## config.mk

```make
export PLATFORM = asap7
export DESIGN_NAME = tiny_eth_phy_rx
export DESIGN_NICKNAME = d
export VERILOG_FILES = /design/src/rtl/tiny_eth_pkg.sv /design/src/rtl/tiny_eth_sfd_detect.sv /design/src/rtl/tiny_eth_phy_rx.sv
export SDC_FILE = /design/constraint.sdc
export NUM_CORES = 1
export LEC_CHECK = 0
export BUFFER_PORTS_ARGS = -buffer_cell BUFx4_ASAP7_75t_R
export CORE_AREA = 1 1 9.4 9.6
export CORNER = BC
export CTS_BUF_LIST = BUFx8_ASAP7_75t_R
export DETAILED_ROUTE_END_ITERATION = 12
export DIE_AREA = 0 0 10.4 10.6
export SYNTH_ARGS = -nofsm -noshare
export SYNTH_HDL_FRONTEND = slang
export SYNTH_SLANG_ARGS = --single-unit
```

## constraint.sdc

```tcl
# times in ps, capacitances in fF
create_clock -name rx_clk -period 430 [get_ports rx_clk]
set_input_delay 0 -clock rx_clk [delete_from_list [all_inputs] [get_ports rx_clk]]
set_output_delay 0 -clock rx_clk [all_outputs]
set_load 0.5 [all_outputs]
```

## src/rtl/tiny_eth_pkg.sv

```systemverilog
// tiny_eth shared types and constants.
// Used by the PHY receive front-end and its SFD detector.
package tiny_eth_pkg;

  typedef enum logic [1:0] {
    IDLE,
    PREAMBLE,
    DATA,
    DROP
  } phy_rx_state_e;

  localparam logic [7:0] SFD_BYTE      = 8'hD5;
  localparam logic [7:0] PREAMBLE_BYTE = 8'h55;

endpackage

```

## src/rtl/tiny_eth_sfd_detect.sv

```systemverilog
// tiny_eth PHY rx: bit history, preamble length counter
// and start-of-frame delimiter comparator.
module tiny_eth_sfd_detect
  import tiny_eth_pkg::*;
#(
  parameter int         MIN_PREAMBLE_BITS = 16,
  parameter logic [7:0] SFD_PATTERN       = SFD_BYTE
) (
  input  logic rx_clk,
  input  logic rst,
  input  logic serial_in,
  input  logic crs_in,
  input  logic enable,
  output logic sfd_hit
);

  localparam int PW = $clog2(MIN_PREAMBLE_BITS + 1);
  localparam logic [PW-1:0] PMAX = PW'(MIN_PREAMBLE_BITS);

  logic [7:0]    hist;
  logic [7:0]    hist_nxt;
  logic [PW-1:0] pre_cnt;
  logic [PW-1:0] pre_nxt;

  assign hist_nxt = {serial_in, hist[7:1]};
  assign pre_nxt  = (pre_cnt == PMAX) ? PMAX : pre_cnt + 1'b1;

  // pre_cnt saturates, so equality means "long enough"
  assign sfd_hit = enable && crs_in &&
                   (hist_nxt == SFD_PATTERN) &&
                   (pre_nxt == PMAX);

  always_ff @(posedge rx_clk or negedge rst) begin
    if (!rst) begin
      hist    <= '0;
      pre_cnt <= '0;
    end else begin
      hist    <= crs_in ? hist_nxt : '0;
      pre_cnt <= (crs_in && enable) ? pre_nxt : '0;
    end
  end

endmodule

```

## src/rtl/tiny_eth_phy_rx.sv

```systemverilog
// tiny_eth PHY receive front-end: SFD hunt and deserializer.
// Optional counters: define TINY_ETH_PHY_RX_STATS_EN.
module tiny_eth_phy_rx
  import tiny_eth_pkg::*;
#(
  parameter int         DATA_W            = 4,
  parameter int         MIN_PREAMBLE_BITS = 16,
  parameter int         MAX_FRAME_WORDS   = 3036,
  parameter logic [7:0] SFD_PATTERN       = SFD_BYTE
) (
  input  logic              rx_clk,
  input  logic              rst,
  input  logic              serial_in,
  input  logic              crs_in,
  output logic [DATA_W-1:0] rx_data,
  output logic              rx_valid,
  output logic              rx_dv,
  output logic              rx_er
`ifdef TINY_ETH_PHY_RX_STATS_EN
  ,
  output logic [15:0]       frame_cnt,
  output logic [15:0]       err_cnt
`endif
);

  localparam int BW = $clog2(DATA_W);
  localparam int WW = $clog2(MAX_FRAME_WORDS + 1);
  localparam logic [BW-1:0] LAST = BW'(DATA_W - 1);
  localparam logic [WW-1:0] WMAX = WW'(MAX_FRAME_WORDS);

  phy_rx_state_e   state;
  logic [DATA_W-2:0] sr;
  logic [BW-1:0]   bit_cnt;
  logic [WW-1:0]   word_cnt;
  logic            hunting;
  logic            in_data;
  logic            sfd_hit;
  logic            word_done;
  logic            err_evt;

  assign hunting   = (state == IDLE) || (state == PREAMBLE);
  assign in_data   = (state == DATA);
  assign word_done = in_data && crs_in && (bit_cnt == LAST);
  // partial word at carrier loss, or one word past the limit
  assign err_evt   = (in_data && !crs_in && (bit_cnt != '0)) ||
                     (word_done && (word_cnt == WMAX));

  tiny_eth_sfd_detect #(
    .MIN_PREAMBLE_BITS (MIN_PREAMBLE_BITS),
    .SFD_PATTERN       (SFD_PATTERN)
  ) u_sfd (
    .rx_clk    (rx_clk),
    .rst       (rst),
    .serial_in (serial_in),
    .crs_in    (crs_in),
    .enable    (hunting),
    .sfd_hit   (sfd_hit)
  );

  always_ff @(posedge rx_clk or negedge rst) begin
    if (!rst) begin
      state    <= IDLE;
      sr       <= '0;
      bit_cnt  <= '0;
      word_cnt <= '0;
      rx_data  <= '0;
      rx_valid <= 1'b0;
      rx_dv    <= 1'b0;
      rx_er    <= 1'b0;
    end else begin
      rx_valid <= 1'b0;
      rx_er    <= err_evt;
      unique case (state)
        IDLE: begin
          if (crs_in) state <= PREAMBLE;
        end
        PREAMBLE: begin
          if (!crs_in) begin
            state <= IDLE;
          end else if (sfd_hit) begin
            state    <= DATA;
            bit_cnt  <= '0;
            word_cnt <= '0;
            rx_dv    <= 1'b1;
          end
        end
        DATA: begin
          if (!crs_in) begin
            rx_dv <= 1'b0;
            state <= IDLE;
          end else if (word_done) begin
            bit_cnt <= '0;
            if (word_cnt == WMAX) begin
              rx_dv <= 1'b0;
              state <= DROP;
            end else begin
              rx_data  <= {serial_in, sr};
              rx_valid <= 1'b1;
              word_cnt <= word_cnt + 1'b1;
            end
          end else begin
            sr      <= {serial_in, sr[DATA_W-2:1]};
            bit_cnt <= bit_cnt + 1'b1;
          end
        end
        DROP: begin
          if (!crs_in) state <= IDLE;
        end
        default: state <= IDLE;
      endcase
    end
  end

`ifdef TINY_ETH_PHY_RX_STATS_EN
  logic clean_end;

  assign clean_end = in_data && !crs_in && (bit_cnt == '0);

  always_ff @(posedge rx_clk or negedge rst) begin
    if (!rst) begin
      frame_cnt <= '0;
      err_cnt   <= '0;
    end else begin
      if (clean_end && (frame_cnt != 16'hFFFF))
        frame_cnt <= frame_cnt + 1'b1;
      if (err_evt && (err_cnt != 16'hFFFF))
        err_cnt <= err_cnt + 1'b1;
    end
  end
`endif

endmodule

```

* Word level (Yosys, flattened, before mapping) *
Index checks and enable logic that the tools add are counted.

word-level totals
  flip-flop bits (word level) = 39
  input port bits = 4
  word-level logic and storage cells = 85

operators by class
  add/sub/neg operators = 3
  equality and inequality tests = 18
  mux-type cells = 32
  bitwise gates (word level) = 2
  reductions and logical operators = 20

operators by type and width
  operator               number
  $mux 12                5
  $pmux 12 s2            1
  $mux 2                 11
  $add 12x1->12 const B  1
  $eq 12x12->1 const B   1
  $ne 2x2->1 const B     6
  $eq 5x5->1 const B     2
  $mux 5                 2
  $reduce_and 5->1       2
  $mux 1                 9
  $eq 8x8->1 const B     1
  $logic_and 1x1->1      8
  $mux 8                 1
  $pmux 2 s4             1
  $reduce_and 4->1       2
  $eq 2x2->1 const B     3
  $ne 3x2->1 const B     2
  $reduce_and 6->1       1
  $add 5x1->5 const B    1
  $pmux 2 s2             1
  $reduce_bool 2->1      2
  $ne 3x3->1 const B     1
  $reduce_and 3->1       1
  $add 2x1->2 const B    1
  7 further kinds        9

* Logic depth before layout (Yosys ltp) *
Gate-level depths: netlist of the first run.

  depth after elaboration = 8
  depth in mapped cells = 7

* By module *
Synthesis of the first run repeated with hierarchy kept, for this count alone.

second synthesis, totals
  cells, all modules = 204
  area, all modules = 29.379 um2

by module, submodules not included
  module               times used  cells an instance  area each (um2)
  tiny_eth_phy_rx      1           155                21.783
  tiny_eth_sfd_detect  1           49                 7.596

* Worst setup path before layout of the first run *
OpenSTA, ideal clock, no wires.

  path kind = reg2reg
  start = register bit_cnt[0]
  end = register word_cnt[11]
  arrival time = 210.7 ps
  data required time = 424.3 ps
  setup slack = 213.6 ps
  stages on the path, launching flop included = 8
  buffers on the path = 2
  clock period less this slack = 216.4 ps
  path through = DFFASRHQNx1 -> OR2x2 -> BUFx3 -> OR4x1 -> AO222x2 -> AO21x1 -> BUFx6f -> AO221x2

on the way
  cells in the longest elaborated chain, start to end = 4

ends and longest elaborated chain
  element                     line                    source
  from (decl)                 tiny_eth_phy_rx.sv:33   logic [BW-1:0] bit_cnt;
  from (signal assigned)      tiny_eth_phy_rx.sv:103  bit_cnt <= bit_cnt + 1'b1;
  $eq 2x2->1                  tiny_eth_phy_rx.sv:43   assign word_done = in_data && crs_in && (bit_cnt == LAST);
  $logic_and 1x1->1           tiny_eth_phy_rx.sv:43
  $ne 2x1->1 (no line)        n/a
  $reduce_and 6->1 (no line)  n/a
  to (signal assigned)        tiny_eth_phy_rx.sv:99   word_cnt <= word_cnt + 1'b1;
  to (decl)                   tiny_eth_phy_rx.sv:34   logic [WW-1:0] word_cnt;

Every way passes these cells.
A chain may end at the register's enable or synchronous reset.

* Worst setup path after layout of the first run *
  start = register word_cnt[1]
  end = register word_cnt[7]

on the way
  cells in the longest elaborated chain, start to end = 5
  elaborated cells on any way between the ends = 8

ends and longest elaborated chain
  element        line                   source
  $add 12x1->12  tiny_eth_phy_rx.sv:99
  $mux 12        tiny_eth_phy_rx.sv:93  if (word_cnt == WMAX) begin
  $mux 12        tiny_eth_phy_rx.sv:91  end else if (word_done) begin
  $mux 12        tiny_eth_phy_rx.sv:88  if (!crs_in) begin
  $pmux 12 s2    tiny_eth_phy_rx.sv:73  unique case (state)

Parallel ways exist; a longest one is shown, timed or not. The select of a mux whose other input is x is not followed.

==> metrics.md, run 1 <==
| Metric | Value |
|---|---|
| Outcome | finished, final reports clean |
| Core area | 70.06 µm² |
| Io pins | 11 |
| Mapped Area | 30.34 µm² |
| Post-synth top area share | 47.48% |
| Tmin final | 248.2 ps |
| Count leader, synth | DFFASRHQNx1 |
| Drt total wl | 529 µm |
| Most used flip-flop cell after synthesis | DFFASRHQNx1 |
| Synth Register Bits | 38 |
| Number of port buffers | 10 |
| DPL Wire Length | 376.6 µm |
| Arr. time, crit path | 280 ps |
| Vias in the first global route | 1908 |
| Area of the die | 110.2 µm² |
| 1st-iter DRT viols | 39 |
| Synth top cells by count | DFFASRHQNx1, INVx1, AND3x1 |
| Tightest Pin Transition | 121.8 ps |
| Setup CP Type | register to register |
| DRT antenna net count | 0 |
| Overall fraction of global-route tracks in use | 6.306% |
| Root buffer cell | BUFx8 |
| Synth top area cells | DFFASRHQNx1, AND3x1, INVx1 |
| Final Setup Violations | 0 |
| Synth warn | 1 |
| Non-filler instance count after layout | 327 |
| Worst-Skew Late Latency | 37 ps |
| Nets | 268 |
| Required @ worst endpoint | 462 ps |
| Clock transition at path regs | 13 ps |
| Max-cap viol count | 0 |
| Routed length per instance | 1.618 µm |
| RSZ-0062 raised after global routing | false |
| CTS Sinks | 38 |
| Die extent in y | 10.60 µm |
| Placed insts | 312 |
| Routed via count | 2049 |
| Final critical-path share of the clock period | 57.71% |
| Synth Area per Inst | 0.1431 µm² |
| Crit path launch type | register |
| Antenna diode count | 0 |
| Share of cells above drive strength 1 | 25.66% |
| Pleak | 0.01720 µW |
| Placer congestion estimate | 0.5199 |
| CTS tree | done |
| Max Transition Viols Final | 0 |
| Crit path max fanout | 15 |
| Post-synth cell types | 34 |
| Area occupied by multi-input gates | 13.53 µm² |
| Synth Instances | 212 |
| CTS Buf Count | 5 |
| Fin. Hold Viols | 0 |
| Setup TNS | 0 ps |
| First-pass GRT wire length | 901 µm |
| Buffer count from post-CTS setup fixing | 0 |
| Leading area contributor after synthesis | DFFASRHQNx1 |
| CTS Buffer Depth | 2 |
| Global route overflow | 0 |
| Vias per cell | 6.266 |
| Drt drc | 0 |
| Fmax | 4030 MHz |
| DIE WIDTH | 10.40 µm |
| Power per Cell Area | 6281 nW/µm² |
| Peak supply drop | 2.355 mV |
| Sequential fraction of the synthesis area | 47.48% |
| HP Class | input pin to register |
| CP Capture Type | register |
| Syn-to-layout area delta | 17.35% |
| Asr flop ratio synth | 100.0% |
| Row cnt | 31 |
| Initial core utilization | 43.31% |
| Clock skew | 2.423 ps |
| Initial DRT Pass Iterations | 3 |
| Fill count | 391 |
| Register Area | 14.41 µm² |
| Relative slew slack | 61.93% |
| Largest net degree at the start of global routing | 39 |
| CTS H-tree lvls | 2 |
## what timing repair did
item                      in CTS  in global routing
hold buffers                   7                  0
hold endpoints to repair      49                  0
resized for setup              0                  0
## worst max-delay path, cell delays in order (launching register included)
cell and delay, ps:
DFFASRHQNx1 53, INVx1 17, OR5x1 35, OR5x1 64, NAND2x1 39, INVx2 11, AO221x1 23
## flip-flops by register name (all words and copies together), names as in the netlist
signal / count
rx_data: 4
rx_dv: 1
u_sfd.hist: 7
rx_valid: 1
word_cnt: 12
state: 2
u_sfd.pre_cnt: 5
sr: 3
bit_cnt: 2
rx_er: 1
## per-stage QoR
stage / cell area, µm² / worst slack, ps / util, % / hold slack, ps / power (µW)
final: 35.60 / 181.9 / 50.82 / 1.636 / 223.6
after global routing: 35.60 / 175.6 / 50.82 / 2.116 / 230.4
after CTS: 35.60 / 183.5 / 50.82 / 0.6831 / 224.7
after detailed placement: 33.97 / 185.5 / 48.49 / 14.51 / 115.8
after global placement: 33.97 / 191.8 / 48.49 / 14.43 / 115.8
after floorplan: 31.96 / 213.6 / - / -16.90 / 110.4
## path summary, 6_finish.rpt
path / from / endpoint / slack (ps) / cells after the start
worst min register to register: sr[0] / sr[0] / 40 / 1
worst max register to register: word_cnt[1] / word_cnt[7] / 182 / 6
worst max-delay path: word_cnt[1] / word_cnt[7] / 182 / 6
min in group asynchronous: rst / rx_data[2] / 13 / 3
max in group asynchronous: rst / bit_cnt[0] / 394 / 3
worst min-delay path: crs_in / u_sfd.hist[2] / 2 / 3
## layer usage
metal  routed length [µm]  up-vias  global-route usage (%)
M7                      0        -                       0
M6                      0        0                       0
M5                     10        0                   1.578
M4                     38       10                   1.996
M3                    263       89                   12.83
M2                    216     1145                   14.32
M1                      -      805                       -
## cell usage in the layout (no fill, tap or decap), types with 2 or more instances in the layout
| cell type | netlist | layout |
|---|---|---|
| BUFx4 | 0 | 10 |
| AND4x1 | 7 | 7 |
| XOR2x2 | 2 | 2 |
| OA211x2 | 7 | 7 |
| BUFx8 | 0 | 5 |
| AO21x1 | 8 | 8 |
| BUFx2 | 6 | 7 |
| AO32x1 | 3 | 3 |
| DFFASRHQNx1 | 38 | 38 |
| AND5x1 | 3 | 3 |
| OR4x1 | 3 | 3 |
| AND2x2 | 14 | 14 |
| OAI21x1 | 4 | 4 |
| INVx3 | 0 | 2 |
| AO221x1 | 3 | 3 |
| OA21x2 | 7 | 7 |
| TIEHIx1 | 1 | 38 |
| NAND2x1 | 11 | 11 |
| AND3x1 | 18 | 18 |
| OR3x1 | 6 | 6 |
| AOI21x1 | 6 | 6 |
| OR5x1 | 5 | 5 |
| INVx1 | 34 | 34 |
| OR2x2 | 3 | 3 |
| OA22x2 | 4 | 4 |
| NOR2x1 | 7 | 7 |
## kinds of logic after synthesis
group                     share of synthesized area (%)
other                                            0.1442
DFF                                               47.48
buffers and inverters                             7.785
AOI/OAI and AO/OA                                 18.64
and+or+nand+nor                                   24.36
xor gates and xnor gates                          1.586
## cell type report
type,instances,share of cell area [%]
sequential,38,40.46
multi-input combinational,129,38.00
tap,62,5.078
tie,38,4.668
inverter,35,4.341
timing repair buffer,17,4.300
clock buffer,5,2.457
clock inverter,3,0.6961
## power by group
part / leakage, µW / internal (µW) / switching [µW] / total [µW]
sequential: 0.00406 / 88.1 / 4.31 / 92.4
clock: 0.000940 / 56.9 / 51.5 / 108
combinational: 0.0122 / 10.0 / 12.8 / 22.8
total: 0.0172 / 155 / 68.6 / 224
Power figures use the tool's default switching activity.
==> run 2: changes to the inputs <==
==> constraint.sdc (replaced) <==
# times in ps, capacitances in fF
create_clock -name rx_clk -period 250 [get_ports rx_clk]
set_input_delay 0 -clock rx_clk [delete_from_list [all_inputs] [get_ports rx_clk]]
set_output_delay 0 -clock rx_clk [all_outputs]
set_load 0.5 [all_outputs]
==> run 2 against run 1 <==
Die area stayed put. Setup slack worse by 160 ps. Critical path depth is 1 lower. Register-to-register slack worse by 160 ps. Global-route usage is 0.095 points higher. Critical endpoint is now word_cnt[11]. Largest cell class unchanged.
==> metrics.md, run 2 (synthesis results as in run 1) <==
| Metric | Value |
|---|---|
| Largest net degree at the start of global routing | 39 |
| CP Depth | 5 |
| Reg2reg end | word_cnt[11] |
| Max-cap viol count | 0 |
| CP Capture Type | register |
| Io pins | 11 |
| Setup CP Type | register to register |
| Clock skew | 2.007 ps |
| Global route overflow | 0 |
| CTS H-tree lvls | 2 |
| Drt drc | 0 |
| CTS Buf Count | 5 |
| Overall fraction of global-route tracks in use | 6.401% |
| Worst-Skew Late Latency | 36 ps |
| CTS Sinks | 38 |
| Placed cell area | 34.93 µm² |
| Fmax | 4376 MHz |
| RR Startpoint | u_sfd.pre_cnt[2] |
| Buffer count from post-CTS setup fixing | 0 |
| Critical path launch point | u_sfd.pre_cnt[2] |
| Peak supply drop | 3.767 mV |
| Critical Path, Cell by Cell | OR4x2, XNOR2x2, OR5x1, AO21x1, AO221x2 |
| Initial core utilization | 43.31% |
| M4 wire length | 43 µm |
| M3 wire len | 269 µm |
| Crit path max fanout | 12 |
| CP Buf/Inv Count | 0 |
| Critical Path End | word_cnt[11] |
| Row cnt | 31 |
| Tmin final | 228.5 ps |
| Routed length per instance | 1.633 µm |
| Reg with most FFs | word_cnt |
| CTS tree | done |
| Antenna diode count | 0 |
| DIE WIDTH | 10.40 µm |
| Top Family by Delay on Critical Path | simple AND/OR/NAND/NOR gates |
| Relative slew slack | 62.46% |
| Worst r2r path cells | 5 |
| Critical path's largest stage delay | 53 ps |
| Pleak | 0.01866 µW |
| Arr. time, crit path | 260 ps |
| Die extent in y | 10.60 µm |
| Hold Crit Depth | 3 |
| Fin. Hold Viols | 0 |
| Routed via count | 2189 |
| Vias in the first global route | 1985 |
| First-pass GRT wire length | 913 µm |
| Most frequent cells in the layout | DFFASRHQNx1, TIEHIx1, INVx1 |
| DPL Wire Length | 391.1 µm |
| Finished Cell Area | 36.64 µm² |
| CTS Buffer Depth | 2 |
| Clock transition at path regs | 12 ps |
| Placer congestion estimate | 0.5220 |
| Max Transition Viols Final | 0 |
| Tightest Pin Transition | 120.1 ps |
| Max Used Layer | M5 |
| DRT antenna net count | 0 |
| Crit path launch type | register |
| Setup TNS | 0 ps |
| Final Setup Violations | 0 |
| Root buffer cell | BUFx8 |
| Power per Cell Area | 10880 nW/µm² |
| CP max stage cell | DFFASRHQNx1 |
| 1st-iter DRT viols | 41 |
| Drt total wl | 552 µm |
| Vias per cell | 6.476 |
| Initial DRT Pass Iterations | 3 |
| HP Class | input pin to register |
| Core area | 70.06 µm² |
| Outcome | finished, final reports clean |
| Nets | 279 |
| Max FFs per register | 12 |
| Number of port buffers | 10 |
| Syn-to-layout area delta | 20.76% |
| Required @ worst endpoint | 282 ps |
| Wl on M2 | 229 µm |
| Final critical-path share of the clock period | 91.41% |
| RSZ-0062 raised after global routing | false |
| Area of the die | 110.2 µm² |
| Setup slack, reg-to-reg | 21 ps |
| Biggest regs | word_cnt: 12 flops, u_sfd.hist: 7 flops, u_sfd.pre_cnt: 5 flops |
| Share of cells above drive strength 1 | 28.62% |
run 2: through the flow:
step / std cells / hold slack (ps) / power (µW) / utilization [%] / setup WS [ps]
floorplan: 249 / -16.90 / 189.9 / - / 33.56
global placement: 323 / 14.33 / 203.4 / 49.86 / 25.96
detailed placement: 323 / 14.14 / 203.3 / 49.86 / 24.15
CTS: 338 / 1.172 / 401.6 / 52.30 / 21.94
global route: 338 / 1.185 / 410.5 / 52.30 / 15.62
finish: 338 / 1.181 / 398.6 / 52.30 / 21.49
run 2: how the worst min path moves through the flow:
| stage | start | endpoint | slack, ps |
|---|---|---|---|
| detailed placement | rst | rx_data[1] | 14 |
| CTS | crs_in | u_sfd.hist[2] | 1 |
| global route | crs_in | u_sfd.hist[5] | 1 |
| global placement | rst | rx_data[1] | 14 |
| finish | crs_in | u_sfd.hist[5] | 1 |
| floorplan | rst | bit_cnt[0] | -17 |
run 2: worst reg2reg max path: cells and delay by family, from the launching register on:
kind                      cells  stage delay, ps
AOI/OAI and AO/OA             2              72
and+or+nand+nor               2              78
xor gates and xnor gates      1              22
DFF                           1              53
run 2: layer usage:
layer,up-vias,global-route usage [%]
M1,827,-
M2,1255,15.00
M3,98,12.74
M4,9,1.887
M5,0,1.578
M6,0,0
M7,-,0
run 2: timing repair:
action                                  CTS  global route
resized for setup                         0             0
endpoints found under the setup margin    0             0
hold buffers                              7             0
hold endpoints to repair                 49             0
run 2: final cells by class:
class | count | area [µm²]
Clock buffer | 6 | 1.050
Clock inverter | 2 | 0.1458
Fill cell | 402 | 33.42
Inverter | 35 | 1.545
Multi-Input combinational cell | 129 | 13.53
Sequential cell | 38 | 14.41
Tap cell | 62 | 1.808
Tie cell | 38 | 1.662
Timing Repair Buffer | 28 | 2.493
run 2: report_power, final:
part           total (µW)  internal, µW  switching [µW]
combinational        47.2          20.6            26.6
sequential            155           152            3.69
clock                 196           112            83.7
total                 399           285             114
